[config.mk]
export PLATFORM = asap7
export DESIGN_NAME = mem_port_arbiter
export DESIGN_NICKNAME = d
export VERILOG_FILES = /design/src/rtl/mem_port_arbiter.sv
export SDC_FILE = /design/constraint.sdc
export NUM_CORES = 1
export LEC_CHECK = 0
export BUFFER_PORTS_ARGS = -buffer_cell BUFx2_ASAP7_75t_R
export CORE_ASPECT_RATIO = 0.75
export CORE_MARGIN = 0.5
export CORE_UTILIZATION = 55
export CORNER = BC
export CTS_CLUSTER_DIAMETER = 40
export DETAILED_ROUTE_END_ITERATION = 7
export PLACE_DENSITY = 0.87
export SLEW_MARGIN = 10
export SYNTH_ARGS = -nofsm -noshare
export SYNTH_HDL_FRONTEND = slang
export SYNTH_SLANG_ARGS = --single-unit
[constraint.sdc]
# times in ps, capacitances in fF
create_clock -name clk -period 615 [get_ports clk]
set_clock_uncertainty 5 [all_clocks]
set_input_delay 30.75 -clock clk [delete_from_list [all_inputs] [get_ports clk]]
set_output_delay 30.75 -clock clk [all_outputs]
set_load 2 [all_outputs]
[src/rtl/mem_port_arbiter.sv]
// mem_port_arbiter: shares one memory port between instruction fetch and
// data load/store. Data accesses normally win; a small run counter lets
// fetch through after MAX_DATA_RUN consecutive data grants. One access is
// outstanding at a time, and read data returns to whichever side owns it.
module mem_port_arbiter #(
    parameter int ADDR_W       = 32,
    parameter int DATA_W       = 32,
    parameter int MAX_DATA_RUN = 3
) (
    input  logic                  clk,
    input  logic                  reset,
    // fetch requester
    input  logic                  if_req,
    input  logic [ADDR_W-1:0]     if_addr,
    output logic [DATA_W-1:0]     if_rdata,
    output logic                  if_valid,
    // data requester
    input  logic                  d_req,
    input  logic                  d_we,
    input  logic [ADDR_W-1:0]     d_addr,
    input  logic [DATA_W-1:0]     d_wdata,
    input  logic [DATA_W/8-1:0]   d_be,
    output logic [DATA_W-1:0]     d_rdata,
    output logic                  d_valid,
    // memory port
    output logic                  mem_req,
    output logic                  mem_we,
    output logic [ADDR_W-1:0]     mem_addr,
    output logic [DATA_W-1:0]     mem_wdata,
    output logic [DATA_W/8-1:0]   mem_be,
    input  logic                  mem_gnt,
    input  logic                  mem_rvalid,
    input  logic [DATA_W-1:0]     mem_rdata,
    // stall requests to hazard control
    output logic                  stall_if,
    output logic                  stall_d
);

    localparam int         BE_W    = DATA_W / 8;
    localparam logic [2:0] MAX_RUN = 3'(MAX_DATA_RUN);

    typedef enum logic [1:0] {
        IDLE = 2'd0,
        REQ  = 2'd1,
        RSP  = 2'd2
    } state_t;

    state_t              state_q;
    logic                owner_d_q;     // 1 = data side owns the access
    logic [2:0]          run_cnt_q;     // consecutive data grants while fetch waits
    logic                mem_req_q;
    logic                mem_we_q;
    logic [ADDR_W-1:0]   mem_addr_q;
    logic [DATA_W-1:0]   mem_wdata_q;
    logic [BE_W-1:0]     mem_be_q;
    logic                if_valid_q;
    logic                d_valid_q;
    logic [DATA_W-1:0]   if_rdata_q;
    logic [DATA_W-1:0]   d_rdata_q;

    // A requester whose completion pulse is showing is about to drop its
    // request, so it must not be re-arbitrated in that cycle.
    logic if_req_m;
    logic d_req_m;
    logic pick_d;
    logic [2:0] run_cnt_inc;

    assign if_req_m    = if_req & ~if_valid_q;
    assign d_req_m     = d_req & ~d_valid_q;
    assign pick_d      = d_req_m & ~(if_req_m & (run_cnt_q == MAX_RUN));
    assign run_cnt_inc = (run_cnt_q >= MAX_RUN) ? MAX_RUN : run_cnt_q + 3'd1;

    // Arbitration FSM with registered memory-port fields and completion pulses.
    always_ff @(posedge clk or posedge reset) begin
        if (reset) begin
            state_q     <= IDLE;
            owner_d_q   <= 1'b0;
            run_cnt_q   <= 3'd0;
            mem_req_q   <= 1'b0;
            mem_we_q    <= 1'b0;
            mem_addr_q  <= '0;
            mem_wdata_q <= '0;
            mem_be_q    <= '0;
            if_valid_q  <= 1'b0;
            d_valid_q   <= 1'b0;
            if_rdata_q  <= '0;
            d_rdata_q   <= '0;
        end else begin
            if_valid_q <= 1'b0;
            d_valid_q  <= 1'b0;
            case (state_q)
                IDLE: begin
                    if (if_req_m || d_req_m) begin
                        state_q   <= REQ;
                        mem_req_q <= 1'b1;
                        owner_d_q <= pick_d;
                        if (pick_d) begin
                            mem_we_q    <= d_we;
                            mem_addr_q  <= d_addr;
                            mem_wdata_q <= d_wdata;
                            mem_be_q    <= d_be;
                            run_cnt_q   <= if_req ? run_cnt_inc : 3'd0;
                        end else begin
                            // fetches are always full-word reads
                            mem_we_q   <= 1'b0;
                            mem_addr_q <= if_addr;
                            mem_be_q   <= '1;
                            run_cnt_q  <= 3'd0;
                        end
                    end else if (!if_req) begin
                        run_cnt_q <= 3'd0;
                    end
                end
                REQ: begin
                    if (mem_gnt) begin
                        mem_req_q <= 1'b0;
                        if (mem_we_q) begin
                            // stores complete on acceptance, no response phase
                            d_valid_q <= 1'b1;
                            state_q   <= IDLE;
                        end else begin
                            state_q <= RSP;
                        end
                    end
                end
                RSP: begin
                    if (mem_rvalid) begin
                        if (owner_d_q) begin
                            d_rdata_q <= mem_rdata;
                            d_valid_q <= 1'b1;
                        end else begin
                            if_rdata_q <= mem_rdata;
                            if_valid_q <= 1'b1;
                        end
                        state_q <= IDLE;
                    end
                end
                default: begin
                    state_q   <= IDLE;
                    mem_req_q <= 1'b0;
                end
            endcase
        end
    end

    assign mem_req   = mem_req_q;
    assign mem_we    = mem_we_q;
    assign mem_addr  = mem_addr_q;
    assign mem_wdata = mem_wdata_q;
    assign mem_be    = mem_be_q;
    assign if_valid  = if_valid_q;
    assign d_valid   = d_valid_q;
    assign if_rdata  = if_rdata_q;
    assign d_rdata   = d_rdata_q;
    assign stall_if  = if_req & ~if_valid_q;
    assign stall_d   = d_req & ~d_valid_q;

endmodule
[asap7_excerpts/config.mk]
# From asap7/config.mk (excerpt)
# The design's config.mk overrides what is set with ?=.
export DONT_USE_CELLS          = *x1p*_ASAP7* *xp*_ASAP7*
export DONT_USE_CELLS          += SDF* ICG*
export IO_PLACER_H             ?= M4
export IO_PLACER_V             ?= M5
export MIN_ROUTING_LAYER       ?= M2
export MIN_CLK_ROUTING_LAYER   ?= M4
export MAX_ROUTING_LAYER       ?= M7
[asap7_excerpts/tech.lef]
# From asap7/lef/asap7_tech_1x_201209.lef (excerpt)
LAYER M1
  TYPE ROUTING ;
  DIRECTION VERTICAL ;
  PITCH 0.036 ;
  WIDTH 0.018 ;
END M1
LAYER M2
  TYPE ROUTING ;
  DIRECTION HORIZONTAL ;
  WIDTH 0.018 ;
  PITCH 0.045 0.036 ;
END M2
LAYER M3
  TYPE ROUTING ;
  DIRECTION VERTICAL ;
  PITCH 0.036 ;
  WIDTH 0.018 ;
END M3
LAYER M4
  TYPE ROUTING ;
  DIRECTION HORIZONTAL ;
  PITCH 0.048 ;
  WIDTH 0.024 ;
END M4
LAYER M5
  TYPE ROUTING ;
  DIRECTION VERTICAL ;
  PITCH 0.048 ;
  WIDTH 0.024 ;
END M5
LAYER M6
  TYPE ROUTING ;
  DIRECTION HORIZONTAL ;
  PITCH 0.064 ;
  WIDTH 0.032 ;
END M6
LAYER M7
  TYPE ROUTING ;
  DIRECTION VERTICAL ;
  PITCH 0.064 ;
  WIDTH 0.032 ;
  TYPE ROUTING ;
  DIRECTION VERTICAL ;
END M7
# From asap7/lef/asap7sc7p5t_28_R_1x_220121a.lef (excerpt)
SITE asap7sc7p5t
  CLASS CORE ;
  SIZE 0.054 BY 0.270 ;
END asap7sc7p5t
[asap7_excerpts/setRC.tcl]
# From asap7/setRC.tcl (excerpt)
# kohm/um and fF/um, for estimates until the routed wires are extracted.
set_layer_rc -layer M2 -resistance 4.62311E-02 -capacitance 1.84542E-01
set_layer_rc -layer M3 -resistance 3.63251E-02 -capacitance 1.53955E-01
set_layer_rc -layer M4 -resistance 2.03083E-02 -capacitance 1.89434E-01
set_layer_rc -layer M5 -resistance 1.93005E-02 -capacitance 1.71593E-01
set_layer_rc -layer M6 -resistance 1.18619E-02 -capacitance 1.76146E-01
set_layer_rc -layer M7 -resistance 1.25311E-02 -capacitance 1.47030E-01
set_wire_rc -signal -resistance 3.23151E-02 -capacitance 1.73323E-01
set_wire_rc -clock -resistance 5.13971E-02 -capacitance 1.44549E-01
[asap7_excerpts/cells.lib]
/* An excerpt, not the whole library; the values are those that the flow read. It holds, for a
   selection of cell families, the type with the most total area after synthesis of the first run.
   Some cells of the worst setup path after synthesis of the first run are included. Some of that
   path's arcs have their delay table, in full. The other tables are samples, cut to their first
   index points. All files have the units and conditions of the first. Everything else is left out.
   */
/* asap7/lib/NLDM/asap7sc7p5t_AO_RVT_FF_nldm_211120.lib.gz */
library (asap7sc7p5t_AO_RVT_FF_nldm_211120) {
  delay_model : table_lookup;
  capacitive_load_unit (1,ff);
  leakage_power_unit : "1pW";
  time_unit : "1ps";
  voltage_unit : "1V";
  nom_temperature : 0;
  nom_voltage : 0.77;
  operating_conditions (PVT_0P77V_0C) {
    process : 1;
    temperature : 0;
    voltage : 0.77;
  }
  cell (AO21x1_ASAP7_75t_R) {
    area : 0.08748;
    leakage_power () {
      value : 82.0151;
    }
    pin (Y) {
      direction : output;
      function : "(A1 * A2) + (B)";
    }
    pin (A1) {
      direction : input;
      capacitance : 0.620008;
      rise_capacitance : 0.620008;
      fall_capacitance : 0.611597;
    }
    pin (A2) {
      direction : input;
      capacitance : 0.634173;
      rise_capacitance : 0.634173;
      fall_capacitance : 0.634001;
    }
    pin (B) {
      direction : input;
      capacitance : 0.634463;
      rise_capacitance : 0.626818;
      fall_capacitance : 0.634463;
    }
  }
}
/* asap7/lib/NLDM/asap7sc7p5t_INVBUF_RVT_FF_nldm_220122.lib.gz */
library (asap7sc7p5t_INVBUF_RVT_FF_nldm_211120) {
  lu_table_template (delay_template_7x7_x1) {
    variable_1 : input_net_transition;
    variable_2 : total_output_net_capacitance;
  }
  cell (BUFx6f_ASAP7_75t_R) {
    area : 0.1458;
    pin (Y) {
      direction : output;
      function : "A";
      timing () {
        related_pin : "A";
        timing_sense : positive_unate;
        timing_type : combinational;
        cell_fall (delay_template_7x7_x1) {
          index_1 ("5, 10, 20, 40, 80, 160, 320");
          index_2 ("2.88, 5.76, 11.52, 23.04, 46.08, 92.16, 184.32");
          values ( \
            "11.6621, 13.293, 16.0337, 20.8956, 30.1405, 48.369, 84.7359", \
            "13.3651, 14.9841, 17.745, 22.5971, 31.841, 50.0699, 86.4332", \
            "16.4406, 18.0847, 20.795, 25.6444, 34.9128, 53.1437, 89.5148", \
            "20.8547, 22.59, 25.426, 30.38, 39.6808, 57.9089, 94.2168", \
            "27.0463, 28.9333, 31.9833, 37.1106, 46.4456, 64.7215, 101.006", \
            "35.7222, 37.8226, 41.1084, 46.4533, 55.8543, 74.0139, 110.301", \
            "48.2373, 50.5824, 54.2681, 60.1279, 69.7688, 87.9994, 124.265" \
          );
        }
      }
    }
    pin (A) {
      direction : input;
      capacitance : 1.33316;
      rise_capacitance : 1.33316;
      fall_capacitance : 1.32962;
    }
  }
  cell (INVx1_ASAP7_75t_R) {
    area : 0.04374;
    leakage_power () {
      value : 32.6162;
    }
    pin (Y) {
      direction : output;
      function : "!A";
    }
    pin (A) {
      direction : input;
      capacitance : 0.683716;
      rise_capacitance : 0.683678;
      fall_capacitance : 0.683716;
    }
  }
}
/* asap7/lib/NLDM/asap7sc7p5t_OA_RVT_FF_nldm_211120.lib.gz */
library (asap7sc7p5t_OA_RVT_FF_nldm_211120) {
  cell (OA21x2_ASAP7_75t_R) {
    area : 0.10206;
    leakage_power () {
      value : 118.393;
    }
    pin (Y) {
      direction : output;
      function : "(A1 * B) + (A2 * B)";
    }
    pin (A1) {
      direction : input;
      capacitance : 0.618357;
      rise_capacitance : 0.61012;
      fall_capacitance : 0.618357;
    }
    pin (A2) {
      direction : input;
      capacitance : 0.64849;
      rise_capacitance : 0.64849;
      fall_capacitance : 0.648421;
    }
    pin (B) {
      direction : input;
      capacitance : 0.636321;
      rise_capacitance : 0.636321;
      fall_capacitance : 0.629252;
    }
  }
}
/* asap7/lib/NLDM/asap7sc7p5t_SIMPLE_RVT_FF_nldm_211120.lib.gz */
library (asap7sc7p5t_SIMPLE_RVT_FF_nldm_250407) {
  lu_table_template (delay_template_7x7) {
    variable_1 : input_net_transition;
    variable_2 : total_output_net_capacitance;
  }
  cell (NAND2x1_ASAP7_75t_R) {
    area : 0.08748;
    cell_leakage_power : 73.0228;
    leakage_power () {
      value : 73.0228;
    }
    pin (Y) {
      direction : output;
      function : "(!A) + (!B)";
    }
    pin (A) {
      direction : input;
      capacitance : 1.07898;
      rise_capacitance : 1.07898;
      fall_capacitance : 1.04531;
    }
    pin (B) {
      direction : input;
      capacitance : 1.08055;
      rise_capacitance : 1.07894;
      fall_capacitance : 1.08055;
    }
  }
  cell (OR4x1_ASAP7_75t_R) {
    area : 0.10206;
    pin (Y) {
      direction : output;
      function : "(A) + (B) + (C) + (D)";
      timing () {
        related_pin : "C";
        timing_sense : positive_unate;
        timing_type : combinational;
        cell_fall (delay_template_7x7) {
          index_1 ("5, 10, 20, 40, 80, 160, 320");
          index_2 ("0.72, 1.44, 2.88, 5.76, 11.52, 23.04, 46.08");
          values ( \
            "25.011, 27.8934, 32.5978, 40.5182, 54.6336, 81.568, 134.871", \
            "25.9044, 28.7735, 33.4832, 41.4054, 55.5268, 82.4623, 135.765", \
            "27.6714, 30.5369, 35.2469, 43.1719, 57.2928, 84.2386, 137.544", \
            "30.6466, 33.6204, 38.3894, 46.3987, 60.5524, 87.5018, 140.802", \
            "35.292, 38.3431, 43.2666, 51.441, 65.8672, 92.9728, 146.29", \
            "43.4682, 46.7068, 51.8352, 60.2463, 74.8031, 102.075, 155.58", \
            "58.0273, 61.5575, 67.1063, 75.9418, 90.8791, 118.162, 171.656" \
          );
        }
      }
    }
    pin (A) {
      direction : input;
      capacitance : 0.65693;
      rise_capacitance : 0.65693;
      fall_capacitance : 0.65538;
    }
    pin (B) {
      direction : input;
      capacitance : 0.613645;
      rise_capacitance : 0.602144;
      fall_capacitance : 0.613645;
    }
    pin (C) {
      direction : input;
      capacitance : 0.612334;
      rise_capacitance : 0.599666;
      fall_capacitance : 0.612334;
    }
    pin (D) {
      direction : input;
      capacitance : 0.630443;
      rise_capacitance : 0.61667;
      fall_capacitance : 0.630443;
    }
  }
}
/* asap7/lib/NLDM/asap7sc7p5t_SEQ_RVT_FF_nldm_220123.lib */
library (asap7sc7p5t_SEQ_RVT_FF_nldm_220123) {
  lu_table_template (delay_template_7x7) {
    variable_1 : input_net_transition;
    variable_2 : total_output_net_capacitance;
  }
  power_lut_template (passive_power_template_7x1) {
    variable_1 : input_transition_time;
  }
  cell (DFFASRHQNx1_ASAP7_75t_R) {
    area : 0.37908;
    leakage_power () {
      value : 190.671;
    }
    pin (QN) {
      direction : output;
      function : "IQN";
      timing () {
        related_pin : "CLK";
        timing_sense : non_unate;
        timing_type : rising_edge;
        cell_rise (delay_template_7x7) {
          index_1 ("5, 10, 20, 40, 80, 160, 320");
          index_2 ("0.72, 1.44, 2.88, 5.76, 11.52, 23.04, 46.08");
          values ( \
            "36.9439, 40.4758, 46.3054, 55.9834, 72.4464, 103.23, 163.707", \
            "38.459, 42.001, 47.8334, 57.5094, 74.0094, 104.727, 165.441", \
            "41.1668, 44.7092, 50.5411, 60.2201, 76.7139, 107.432, 168.159", \
            "45.1073, 48.6359, 54.4694, 64.1477, 80.6348, 111.372, 172.001", \
            "50.24, 53.786, 59.6159, 69.2883, 85.7843, 116.456, 177.253", \
            "56.9003, 60.432, 66.263, 75.9417, 92.3965, 123.158, 183.723", \
            "64.9872, 68.507, 74.3301, 83.9773, 100.474, 131.281, 191.669" \
          );
        }
      }
    }
    pin (CLK) {
      direction : input;
      capacitance : 0.503152;
      rise_capacitance : 0.503152;
      fall_capacitance : 0.502958;
      internal_power () {
        when : "(!D * !RESETN * !SETN * !QN)";
        rise_power (passive_power_template_7x1) {
          index_1 ("5, 10");
          values ( \
            "0.3345, 0.32966" \
          );
        }
      }
    }
    pin (D) {
      direction : input;
      capacitance : 0.623429;
      rise_capacitance : 0.623429;
      fall_capacitance : 0.620511;
    }
    pin (RESETN) {
      direction : input;
      capacitance : 0.802909;
      rise_capacitance : 0.802909;
      fall_capacitance : 0.800303;
    }
    pin (SETN) {
      direction : input;
      capacitance : 1.16446;
      rise_capacitance : 1.16211;
      fall_capacitance : 1.16446;
    }
    ff (IQN,IQNN) {
      clear : "!SETN";
      clocked_on : "CLK";
      next_state : "!D";
      preset : "!RESETN";
    }
  }
}
# Word-level counts from Yosys, hierarchy flattened
# Index checks and enable logic that the tools add are counted.
# op_classes
n_bitwise	9
n_addsub	1
muxes	24
reduce_logical	9
n_eq_ne	7
order_cmp	1
# op_table
operator	count
2-to-1 mux 32 bit	1
2-to-1 mux 3 bit	5
AND reduction 3 bit	5
2-to-1 mux 1 bit	10
2-to-1 mux 2 bit	4
!= test 2 bit (second input constant)	3
one-hot mux 2 bit (3 select lines)	1
NOT 1 bit	5
bitwise AND 1 bit	4
2-to-1 mux 4 bit	1
AND reduction 2 bit	2
adder 3 x 1 -> 3 bit (second input constant)	1
equality test 3 x 2 -> 1 bit (second input constant)	1
greater-or-equal comparator 3 x 2 -> 1 bit (second input constant)	1
one-hot mux 1 bit (3 select lines)	1
equality test 2 x 1 -> 1 bit (second input constant)	1
equality test 2 bit (second input constant)	1
logical NOT 2 bit	1
!= test 2 x 1 -> 1 bit (second input constant)	1
one-hot mux 1 bit (2 select lines)	1
logical OR 1 bit	1
# totals
ff_bits	142
input_bits	139
output_inout_bits	138

# Longest topological paths before layout
# Gate-level depths: netlist of the first run.
# logic_depth
word_depth	7
depth_mapped	7

# Least setup slack after synthesis of the first run
# No wires, ideal clock.
# synth_path
path_kind	reg-to-reg
startpoint	register state_q[0]
endpoint	register d_rdata_q[6], in the netlist d_rdata[6]
setup_ps	14.6
path_slack_ps	431.8
path_stages_with_launch	7
t_arrival_ps	163.5
synth_period_minus_slack_ps	183.2
path_buffers	2
cell_sequence	DFFASRHQNx1 -> INVx2 -> OR4x1 -> BUFx6f -> BUFx12f -> NAND2x1 -> OA21x2
# synth_via
elab_chain_cells	2
# synth_rtl
element	line_no	source
start, declared	48	state_t state_q;
start signal, assigned	76	state_q <= IDLE;
start signal, assigned	94	state_q <= REQ;
start signal, assigned	120	state_q <= IDLE;
equality test 2 bit	91	case (state_q)
AND reduction 3 bit (no line)	--	
end signal, assigned	129	d_rdata_q <= mem_rdata;
end, declared	59	logic [DATA_W-1:0] d_rdata_q;
# Every way passes these cells.
# A chain may end at the register's enable or synchronous reset.

# Worst setup path in the final report of the first run
# layout_path
startpoint	register state_q[1]
endpoint	register mem_addr_q[1], in the netlist mem_addr[1]
# layout_via
elab_chain_cells	2
# layout_rtl
element	line_no	source
logical NOT 2 bit	91	
AND reduction 2 bit (no line)	--	
end signal, assigned	99	mem_addr_q <= d_addr;
end signal, assigned	106	mem_addr_q <= if_addr;
end, declared	53	logic [ADDR_W-1:0] mem_addr_q;
# Every way passes these cells.

# Cells and area after synthesis of the first run, for the excerpt's cell types
# synth_cell_usage
cell	count	area_um2
DFFASRHQNx1	141	53.450
OA21x2	97	9.900
INVx1	144	6.299
NAND2x1	67	5.861
AO21x1	38	3.324
BUFx6f	5	0.729
OR4x1	1	0.102
other types (23)	151	15.892
all cells	644	95.557

# Slew, load and delay along the worst setup path after synthesis of the first run
# No wires, ideal clock.
# synth_launch
path_kind	reg-to-reg
launch_clk_at_ps	0.0
# synth_arcs
cell	arc	edges	in_slew_ps	load_cap_fF	arc_delay_ps
DFFASRHQNx1	CLK -> QN	rise -> rise	0.0	6.83	57.5
INVx2	A -> Y	rise -> fall	49.9	3.20	14.1
OR4x1	C -> Y	fall -> fall	17.9	1.91	31.7
BUFx6f	A -> Y	fall -> fall	16.0	12.68	20.1
BUFx12f	A -> Y	fall -> fall	14.3	10.81	16.7
NAND2x1	B -> Y	fall -> rise	9.1	0.64	7.3
OA21x2	B -> Y	rise -> rise	12.5	0.62	16.1
# synth_path_end
t_arrival_ps	163.5
t_required_ps	595.4
path_slack_ps	431.8

==> results of run 1 <==
[cell families after synthesis]
| kind of cell | Yosys count |
|---|---|
| AO/OA/AOI/OAI | 179 |
| flip-flops | 141 |
| other | 1 |
| AND/OR/NAND/NOR | 141 |
| buffers and inverters | 182 |
[cell usage after synthesis, drive strengths merged]
| library cell | number |
|---|---|
| NOR2 | 1 |
| OA22 | 36 |
| NAND2 | 68 |
| OAI21 | 2 |
| OA21 | 97 |
| INV | 148 |
| AO32 | 2 |
| TIEHI | 1 |
| BUF | 34 |
| AO22 | 1 |
| OR2 | 32 |
| OR4 | 2 |
| OA211 | 1 |
| AND4 | 2 |
| AO211 | 1 |
| AOI21 | 1 |
| DFFASRHQN | 141 |
| OR3 | 2 |
| AO21 | 38 |
| AND5 | 1 |
| AND3 | 1 |
| AND2 | 32 |
[tightest hold or removal path, cell delays in order]
cell and delay [ps]:
BUFx2 10, BUFx2 13, INVx3 36
[area by class of cell]
type / instances / area [µm²] / share of cell area (%)
Clock buffer: 19 / 3.78 / 2.63
Clock inverter: 13 / 1.87 / 1.30
Inverter: 148 / 6.58 / 4.58
Multi-Input combinational cell: 320 / 32.0 / 22.3
Sequential cell: 141 / 53.5 / 37.2
Tap cell: 84 / 2.45 / 1.71
Tie cell: 141 / 6.17 / 4.30
Timing Repair Buffer: 508 / 37.2 / 25.9
[metrics by stage]
| stage | instances | worst slack, ps | power (µW) | util (%) | hold slack, ps |
|---|---|---|---|---|---|
| 2_1_floorplan | 784 | 316 | 1380 | - | 27.7 |
| 3_3_place_gp | 1111 | 326 | 1610 | 70.3 | 35.6 |
| 3_5_place_dp | 1112 | 324 | 1630 | 70.4 | 35.9 |
| 4_1_cts | 1355 | 308 | 2050 | 82.6 | 0.0393 |
| 5_1_grt | 1374 | 291 | 2140 | 83.4 | 0.0922 |
| 6_report | 1374 | 295 | 2080 | 83.4 | -5.17 |
[flip-flops by register name (all words and copies together) (netlist names)]
name	flops
d_valid	1
d_rdata	32
if_rdata	32
owner_d_q	1
mem_req	1
run_cnt_q	2
if_valid	1
mem_wdata	32
mem_addr	32
state_q	2
mem_be	4
mem_we	1
[timing repair]
action / 4_1_cts / 5_1_grt
resized for setup: 0 / 0
hold endpoints to repair: 139 / 22
hold buffers: 211 / 19
endpoints found under the setup margin: 0 / 0
[final timing paths]
path	startpoint	endpoint	cells past startpoint
hold / removal	reset	if_rdata[14]$_DFFE_PP0P_	3
max in group asynchronous	reset	if_rdata[6]$_DFFE_PP0P_	4
setup reg to reg	state_q[1]$_DFFE_PP0P_	mem_addr[1]$_DFFE_PP0P_	5
hold reg to reg	mem_we$_DFFE_PP0P_	d_valid$_DFF_PP0_	1
setup / recovery	state_q[1]$_DFFE_PP0P_	mem_addr[1]$_DFFE_PP0P_	5
min in group clk	d_wdata[3]	mem_wdata[3]$_DFFE_PP0P_	4
[per-layer routing]
metal	part of all wire (%)	vias up	routed length, µm
M1	-	3121	-
M2	30	4378	739
M3	51	851	1270
M4	14	186	354
M5	4.8	0	120
M6	0	0	0
M7	0	-	0
[power by group through the flow]
| stage | Sequential [µW] | Clock (µW) | Combinational, µW |
|---|---|---|---|
| after floorplan | 718 | 0 | 660 |
| after global placement | 724 | 0 | 888 |
| after detailed placement | 725 | 0 | 900 |
| after CTS | 718 | 343 | 989 |
| after global routing | 730 | 354 | 1050 |
| final | 722 | 341 | 1020 |
[cells in the final DEF, fill, tap and decap left out]
cell and count:
OR3x1 2, OR4x2 2, OA211x2 1, TIEHIx1 141, AO32x1 2, BUFx12f 1, AND4x1 2, INVx1 143
CKINVDCx5p33 3, BUFx3 1, BUFx4 1, NAND2x2 1, OR2x2 32, INVx3 5, INVx5 5, AO22x1 1
AND2x2 32, INVx2 3, INVx4 2, AND3x1 1, AOI21x1 1, OA21x2 97, BUFx12 1, NOR2x1 1
OAI21x1 2, AO21x1 38, AND5x1 1, BUFx2 506, NAND2x1 67, BUFx10 16, BUFx8 1, DFFASRHQNx1 141
OA22x2 36, AO211x2 1
==> results.sh, run 1 <==
export IMPL_crit_slowest_cell="AO21x1"
export IMPL_chipHeight_um=12.4
export IMPL_num_vias=8536
export IMPL_synth_compound_area_share_pct=20.4
export IMPL_die_area_um2=201
export IMPL_timing_final_crit_share_pct=52.0
export IMPL_synth_comb_area_leader="compound AO/OA/AOI/OAI gates"
export IMPL_grt_util_m3_pct=31.6
export IMPL_cts_buffer_depth=2
export IMPL_clockRootBuffer="BUFx4"
export IMPL_design_area_um2=144
export IMPL_finalCriticalPeriod_ps=320
export IMPL_critical_path_top_delay_family="compound AO/OA/AOI/OAI gates"
export IMPL_timing_max_slew_rel_slack_pct=15.7
export IMPL_use_m4_pct=4.94
export IMPL_grt_pass1_vias=8171
export IMPL_violations="negative hold slack"
export IMPL_worstPathCellList="NAND2x2, AO21x1, INVx3, OA22x2, BUFx2"
export IMPL_ant_nets=0
export IMPL_p_int_uw=1360
export IMPL_drive_gt1_share_pct=57.9
export IMPL_cts_sinks=141
export IMPL_diodes=0
export IMPL_synth_yosys_seq_area_share_pct=55.9
export IMPL_cts_buffers=17
export IMPL_clkTransAtPathRegs_ps=12
export IMPL_grt_max_degree=88
export IMPL_synth_xor_area_share_pct=0
export IMPL_ys_ff_latch=141
export IMPL_holdWs_ps=-5.17
export IMPL_yosysTopAreaCell="DFFASRHQNx1"
export IMPL_seqPwrFrac_pct=34.7
export IMPL_grt_first_pass_wirelength_mm=3.82
export IMPL_nFillCells=621
export IMPL_synthSimpleGateAreaFrac_pct=13.1
export IMPL_dpl_hpwl_mm=1.44
export IMPL_cap_violations=0
export IMPL_htreeDepth=4
export IMPL_critPathMaxFanout=37
export IMPL_detail_route_wirelength_mm=2.48
export IMPL_post_route_drc_count=0
export IMPL_worstPathRequired_ps=666
export IMPL_powerDensity_nw_per_um2=14500
export IMPL_cts_tree="built"
export IMPL_gp_congestion=0.570
export IMPL_finalMaxSlewViolations=0
export IMPL_avgViaCountPerCell=6.21
export IMPL_rsz0062_at_grt="no"
export IMPL_clkPwrFrac_pct=16.4
export IMPL_grt_most_used_layer="M2"
export IMPL_setup_tns_final_ps=0
export IMPL_clk_latency_ps=61
export IMPL_comb_power_share_pct=48.8
export IMPL_p_sw_share_pct=34.7
export IMPL_worst_pin_slew_ps=270
export IMPL_areaGrowthSynthToFinish_pct=50.2
export IMPL_gr_total_overflow=0
export IMPL_synth_top_cells_by_area="DFFASRHQNx1, OA21x2, INVx1"
export IMPL_place_area_um2=121
export IMPL_synth_top_area_share_pct=55.9
export IMPL_cts_setup_buffers=0
export IMPL_power_switching_uw=721
export IMPL_synthAdderAreaFrac_pct=0
export IMPL_ff2ff_setup_slack_ps=295
export IMPL_rows=42
export IMPL_wl_per_cell_um=1.80
export IMPL_cp_start_kind="flip-flop"
export IMPL_nNetsFinal=1416
export IMPL_die_width_um=16.2
export IMPL_endpoint_kind="flip-flop"
export IMPL_portBuffers=276
export IMPL_grtUsageTotal_pct=14.9
export IMPL_drt_initial_drc_count=132
export IMPL_synthesis_area_um2=95.6
export IMPL_core_area_um2=172
export IMPL_finalHoldViolations=2
export IMPL_yosys_warnings=1
export IMPL_fmax_ghz=3.13
export IMPL_dr_pass1_iters=4
export IMPL_grtUsagem2_pct=31.6
export IMPL_status="finished, violations left"
export IMPL_syn_avg_cell_area_um2=0.148
export IMPL_synthCells=644
export IMPL_p_leak_uw=0.0716
export IMPL_ys_types=30
export IMPL_floorplan_initialDensity_pct=55.5
export IMPL_path_buf_inv=2
export IMPL_crit_type="reg2reg"
export IMPL_worst_path_largest_cell_delay_ps=88
export IMPL_ios=277
export IMPL_ir_worst_vdd_mv=7.71
export IMPL_finalSetupViolations=0
export IMPL_crit_arrival_ps=370
export IMPL_worstHoldPathType="in2async"
No activity file was read; power rests on OpenSTA's default activity.
==> run 2, diff against run 1 <==
--- a/config.mk
+++ b/config.mk
@@ -8,11 +8,11 @@
 export BUFFER_PORTS_ARGS = -buffer_cell BUFx2_ASAP7_75t_R
 export CORE_ASPECT_RATIO = 0.75
 export CORE_MARGIN = 0.5
-export CORE_UTILIZATION = 55
+export CORE_UTILIZATION = 46
 export CORNER = BC
 export CTS_CLUSTER_DIAMETER = 40
 export DETAILED_ROUTE_END_ITERATION = 7
-export PLACE_DENSITY = 0.87
+export PLACE_DENSITY = 0.78
 export SLEW_MARGIN = 10
 export SYNTH_ARGS = -nofsm -noshare
 export SYNTH_HDL_FRONTEND = slang
==> constraint.sdc (replaced) <==
# times in ps, capacitances in fF
create_clock -name clk -period 290 [get_ports clk]
set_clock_uncertainty 5 [all_clocks]
set_input_delay 14.5 -clock clk [delete_from_list [all_inputs] [get_ports clk]]
set_output_delay 14.5 -clock clk [all_outputs]
set_load 2 [all_outputs]
==> results.sh, run 2 (same netlist as run 1, synthesis figures left out) <==
export IMPL_status="finished, violations left"
export IMPL_violations="negative hold slack"
export IMPL_cts_buffers=17
export IMPL_grt_max_degree=66
export IMPL_portBuffers=276
export IMPL_p_leak_uw=0.0850
export IMPL_worstPathRequired_ps=332
export IMPL_cp_start_kind="flip-flop"
export IMPL_clkPwrFrac_pct=16.2
export IMPL_worstHoldPathType="in2async"
export IMPL_die_area_um2=238
export IMPL_nNetsFinal=1676
export IMPL_gr_total_overflow=0
export IMPL_endpoint_kind="flip-flop"
export IMPL_clockRootBuffer="BUFx4"
export IMPL_cts_setup_buffers=0
export IMPL_timing_final_crit_share_pct=94.6
export IMPL_worst_path_largest_cell_delay_ps=63
export IMPL_final_common_cell="BUFx2"
export IMPL_finalCriticalPeriod_ps=274
export IMPL_dr_pass1_iters=4
export IMPL_worst_pin_slew_ps=180
export IMPL_cts_tree="built"
export IMPL_ff2ff_setup_slack_ps=16
export IMPL_p_sw_share_pct=33.7
export IMPL_layout_common_cells="BUFx2, INVx1, DFFASRHQNx1, TIEHIx1, OA21x2"
export IMPL_power_switching_uw=1610
export IMPL_grt_first_pass_wirelength_mm=3.73
export IMPL_drt_initial_drc_count=163
export IMPL_grt_pass1_vias=8031
export IMPL_powerDensity_nw_per_um2=29300
export IMPL_crit_arrival_ps=316
export IMPL_cap_violations=0
export IMPL_clkTransAtPathRegs_ps=11
export IMPL_cts_sinks=141
export IMPL_ios=277
export IMPL_reg2regPathDepth=6
export IMPL_dpl_hpwl_mm=1.54
export IMPL_reg2reg_to="d_rdata[23]$_DFFE_PP0P_"
export IMPL_rsz0062_at_grt="no"
export IMPL_areaGrowthSynthToFinish_pct=70.4
export IMPL_num_vias=9979
export IMPL_htreeDepth=4
export IMPL_wl_per_cell_um=1.80
export IMPL_design_area_um2=163
export IMPL_place_ws_ps=72.6
export IMPL_p_int_uw=3160
export IMPL_grtUsageTotal_pct=12.2
export IMPL_finalSetupViolations=0
export IMPL_cts_buffer_depth=2
export IMPL_critPathMaxFanout=65
export IMPL_setup_tns_final_ps=0
export IMPL_diodes=0
export IMPL_floorplan_initialDensity_pct=46.4
export IMPL_avgViaCountPerCell=6.08
export IMPL_ant_nets=0
export IMPL_post_route_drc_count=0
export IMPL_clk_latency_ps=65
export IMPL_place_area_um2=122
export IMPL_worstPathCellList="INVx2, OR4x2, BUFx6f, NAND2x1, OA21x2, BUFx2"
export IMPL_drive_gt1_share_pct=65.0
export IMPL_finalHoldViolations=1
export IMPL_seqPwrFrac_pct=32.3
export IMPL_critical_path_top_delay_family="simple AND/OR/NAND/NOR gates"
export IMPL_core_area_um2=206
export IMPL_cts_resized=0
export IMPL_ir_worst_vdd_mv=14.1
export IMPL_crit_type="reg2reg"
export IMPL_chipHeight_um=13.5
export IMPL_die_width_um=17.6
export IMPL_holdWs_ps=-0.0208
export IMPL_timing_max_slew_rel_slack_pct=43.9
export IMPL_gp_congestion=0.556
export IMPL_reg2reg_from="state_q[0]$_DFFE_PP0P_"
export IMPL_rows=46
export IMPL_detail_route_wirelength_mm=2.96
export IMPL_comb_power_share_pct=51.5
export IMPL_setup_slack_ps=15.7
export IMPL_path_buf_inv=3
export IMPL_ctsHoldBuffers=234
export IMPL_crit_slowest_cell="DFFASRHQNx1"
export IMPL_utilization_pct=79.1
export IMPL_fmax_ghz=3.65
export IMPL_finalMaxSlewViolations=0
## run 2: changes by cell type in the layout (fill, tap and decap cells not counted)
| cell | before | now |
|---|---|---|
| BUFx8 | 1 | 2 |
| BUFx2 | 506 | 760 |
| INVx4 | 2 | 3 |
| BUFx12f | 1 | 0 |
| INVx5 | 5 | 1 |
| BUFx3 | 1 | 4 |
| BUFx12 | 1 | 4 |
| BUFx6f | 0 | 6 |
| CKINVDCx5p33 | 3 | 0 |
## run 2: cell type report
type                            instances  area, µm²
Timing Repair Buffer                  768       56.5
Sequential cell                       141       53.5
Fill cell                             817       43.1
Multi-Input combinational cell        320       32.0
Inverter                              148       6.58
Tie cell                              141       6.17
Clock buffer                           25       4.80
Tap cell                               92       2.68
Clock inverter                          7      0.583
## run 2: through the flow
stage / power (µW) / hold WS, ps / cells
2_1_floorplan: 2920 / 11.4 / 784
3_3_place_gp: 3420 / 25.9 / 1128
3_5_place_dp: 3440 / 26.0 / 1128
4_1_cts: 4470 / -25.8 / 1394
5_1_grt: 4890 / -0.294 / 1642
6_report: 4770 / -0.0208 / 1642
## run 2: how the worst max path moves through the flow
stage / startpoint / cells after the start / to / slack (ps)
6_report: state_q[0]$_DFFE_PP0P_ / 6 / d_rdata[23]$_DFFE_PP0P_ / 16
5_1_grt: state_q[0]$_DFFE_PP0P_ / 6 / d_rdata[23]$_DFFE_PP0P_ / 26
4_1_cts: state_q[1]$_DFFE_PP0P_ / 5 / mem_be[2]$_DFFE_PP0P_ / 59
3_5_place_dp: state_q[0]$_DFFE_PP0P_ / 4 / mem_addr[10]$_DFFE_PP0P_ / 73
3_3_place_gp: state_q[0]$_DFFE_PP0P_ / 4 / mem_addr[5]$_DFFE_PP0P_ / 75
2_1_floorplan: reset / 1 / d_rdata[0]$_DFFE_PP0P_ / 7
## run 2: worst reg2reg max path: cells and delay by family (launching register included)
kind | cells | stage delay [ps]
flip-flops | 1 | 63
buffers and inverters | 3 | 50
AO/OA/AOI/OAI | 1 | 20
AND/OR/NAND/NOR | 2 | 119
## run 2: per-layer routing
layer  vias up  wire (µm)  share of wire [%]  track usage (%)
M7           -          0                  0                0
M6           0          0                  0                0
M5           0        149                5.0             3.44
M4         200        412                 14             4.42
M3         991       1520                 51             23.9
M2        5147        881                 30             28.6
M1        3641          -                  -                -
## run 2: power groups by stage
stage               Clock [µW]  Combinational, µW  Sequential, µW
finish                     773               2450            1540
global route               800               2540            1560
CTS                        774               2170            1530
detailed placement           0               1900            1540
global placement             0               1880            1540
floorplan                    0               1400            1520
==> run 3, diff against run 2 <==
--- a/config.mk
+++ b/config.mk
@@ -6,13 +6,16 @@
 export NUM_CORES = 1
 export LEC_CHECK = 0
 export BUFFER_PORTS_ARGS = -buffer_cell BUFx2_ASAP7_75t_R
+export CELL_PAD_IN_SITES_DETAIL_PLACEMENT = 0
+export CELL_PAD_IN_SITES_GLOBAL_PLACEMENT = 1
 export CORE_ASPECT_RATIO = 0.75
 export CORE_MARGIN = 0.5
-export CORE_UTILIZATION = 46
+export CORE_UTILIZATION = 36
 export CORNER = BC
 export CTS_CLUSTER_DIAMETER = 40
 export DETAILED_ROUTE_END_ITERATION = 7
-export PLACE_DENSITY = 0.78
+export HOLD_SLACK_MARGIN = 10.0
+export PLACE_DENSITY_LB_ADDON = 0.1
 export SLEW_MARGIN = 10
 export SYNTH_ARGS = -nofsm -noshare
 export SYNTH_HDL_FRONTEND = slang
==> results.sh, run 3 (same netlist as run 1, synthesis figures left out) <==
export IMPL_status="finished, violations left"
export IMPL_violations="negative hold slack"
export IMPL_layout_common_cells="BUFx2, INVx1, DFFASRHQNx1, TIEHIx1, OA21x2"
export IMPL_clkTransAtPathRegs_ps=12
export IMPL_critPathMaxFanout=37
export IMPL_finalSetupViolations=0
export IMPL_htreeDepth=4
export IMPL_finalCriticalPeriod_ps=250
export IMPL_cts_setup_buffers=0
export IMPL_wl_per_cell_um=1.55
export IMPL_grt_max_degree=55
export IMPL_num_vias=9515
export IMPL_ctsHoldBuffers=236
export IMPL_gp_congestion=0.548
export IMPL_dpl_cell_count=1141
export IMPL_worst_pin_slew_ps=135
export IMPL_nNetsFinal=1713
export IMPL_portBuffers=276
export IMPL_utilization_pct=63.0
export IMPL_crit_slowest_cell="DFFASRHQNx1"
export IMPL_clkPwrFrac_pct=16.3
export IMPL_holdWs_ps=-11.7
export IMPL_cts_buffer_depth=2
export IMPL_grtUsageTotal_pct=9.72
export IMPL_cts_resized=0
export IMPL_post_route_drc_count=0
export IMPL_powerDensity_nw_per_um2=28600
export IMPL_chipHeight_um=15.1
export IMPL_fmax_ghz=3.99
export IMPL_wl_m4_um=267
export IMPL_setup_tns_final_ps=0
export IMPL_core_area_um2=263
export IMPL_die_area_um2=299
export IMPL_timing_max_slew_rel_slack_pct=58.0
export IMPL_finalHoldViolations=23
export IMPL_detail_route_wirelength_mm=2.61
export IMPL_fin_cells=1688
export IMPL_worstHoldPathType="in2reg"
export IMPL_worstPathCellList="NAND2x2, AO21x1, INVx3, OA22x2, BUFx2"
export IMPL_wl_m3_mm=1.23
export IMPL_endpoint_kind="flip-flop"
export IMPL_grt_first_pass_wirelength_mm=3.69
export IMPL_dr_pass1_iters=4
export IMPL_gr_total_overflow=0
export IMPL_grt_pass1_vias=7770
export IMPL_timing_final_crit_share_pct=86.3
export IMPL_ios=277
export IMPL_avgViaCountPerCell=5.64
export IMPL_seqPwrFrac_pct=32.2
export IMPL_place_area_um2=123
export IMPL_clockRootBuffer="BUFx4"
export IMPL_clk_latency_ps=61
export IMPL_cts_tree="built"
export IMPL_worstPathRequired_ps=332
export IMPL_drt_initial_drc_count=161
export IMPL_areaGrowthSynthToFinish_pct=73.3
export IMPL_floorplan_initialDensity_pct=36.3
export IMPL_rows=52
export IMPL_rsz0062_at_grt="no"
export IMPL_diodes=0
export IMPL_cp_start_kind="flip-flop"
export IMPL_cts_buffers=17
export IMPL_dpl_hpwl_mm=1.55
export IMPL_total_power_uw=4730
export IMPL_final_common_cell="BUFx2"
export IMPL_p_leak_uw=0.0868
export IMPL_drive_gt1_share_pct=65.7
export IMPL_design_area_um2=166
export IMPL_cts_sinks=141
export IMPL_m2Wirelength_mm=1.01
export IMPL_crit_type="reg2reg"
export IMPL_worst_path_largest_cell_delay_ps=62
export IMPL_finalMaxSlewViolations=0
export IMPL_ant_nets=0
export IMPL_nFillCells=1486
export IMPL_crit_arrival_ps=292
export IMPL_comb_power_share_pct=51.5
export IMPL_power_switching_uw=1540
export IMPL_p_sw_share_pct=32.5
export IMPL_cap_violations=0
export IMPL_p_int_uw=3190
export IMPL_ir_worst_vdd_mv=7.75
export IMPL_die_width_um=19.8
## run 3: changes by cell type in the layout (fill, tap and decap cells not counted), sizes merged
cell	delta
INV	-4
BUF	+38
## run 3: metal layers
layer,GRT usage (%),vias up,share of wire (%)
M1,-,3712,-
M2,23.4,5051,39
M3,17.6,578,47
M4,4.16,174,10
M5,3.10,0,3.8
M6,0,0,0
M7,0,-,0
## run 3: final timing paths
check,depth (start not counted),slack (ps),start,endpoint
max,5,40,state_q[0]$_DFFE_PP0P_,mem_addr[7]$_DFFE_PP0P_
min,4,-12,d_addr[22],mem_addr[22]$_DFFE_PP0P_
max reg2reg,5,40,state_q[0]$_DFFE_PP0P_,mem_addr[7]$_DFFE_PP0P_
min in group asynchronous,7,20,reset,mem_wdata[23]$_DFFE_PP0P_
min reg2reg,1,36,mem_we$_DFFE_PP0P_,d_valid$_DFF_PP0_
max in group asynchronous,7,206,reset,if_rdata[0]$_DFFE_PP0P_
## run 3: power by group through the flow
stage / Clock, µW / Combinational [µW] / Sequential, µW
after floorplan: 0 / 1400 / 1520
after global placement: 0 / 1900 / 1530
after detailed placement: 0 / 1900 / 1540
after CTS: 781 / 2190 / 1520
after global routing: 804 / 2540 / 1540
final: 771 / 2440 / 1520
## run 3: stage by stage
stage	hold WS, ps	setup slack [ps]
after floorplan	11.4	7.12
after global placement	25.8	58.3
after detailed placement	26.0	58.6
after CTS	-27.2	45.8
after global routing	-14.8	32.0
final	-11.7	39.7
## run 3: layout make-up
| cell class | count | area (µm²) | area share [%] |
|---|---|---|---|
| inverters | 148 | 6.58 | 3.97 |
| clock inverters | 3 | 0.248 | 0.150 |
| well taps | 104 | 3.03 | 1.83 |
| tie cells | 141 | 6.17 | 3.72 |
| multi-input cells | 320 | 32.0 | 19.3 |
| flip-flops and latches | 141 | 53.5 | 32.3 |
| repair buffers | 805 | 59.1 | 35.7 |
| clock buffers | 26 | 4.99 | 3.01 |
## run 3: worst max-delay path: cells and delay by family (launching register included)
| family | cells | cell delay [ps] |
|---|---|---|
| compound gates | 2 | 79 |
| buf+inv | 2 | 67 |
| flops | 1 | 62 |
| simple gates | 1 | 14 |
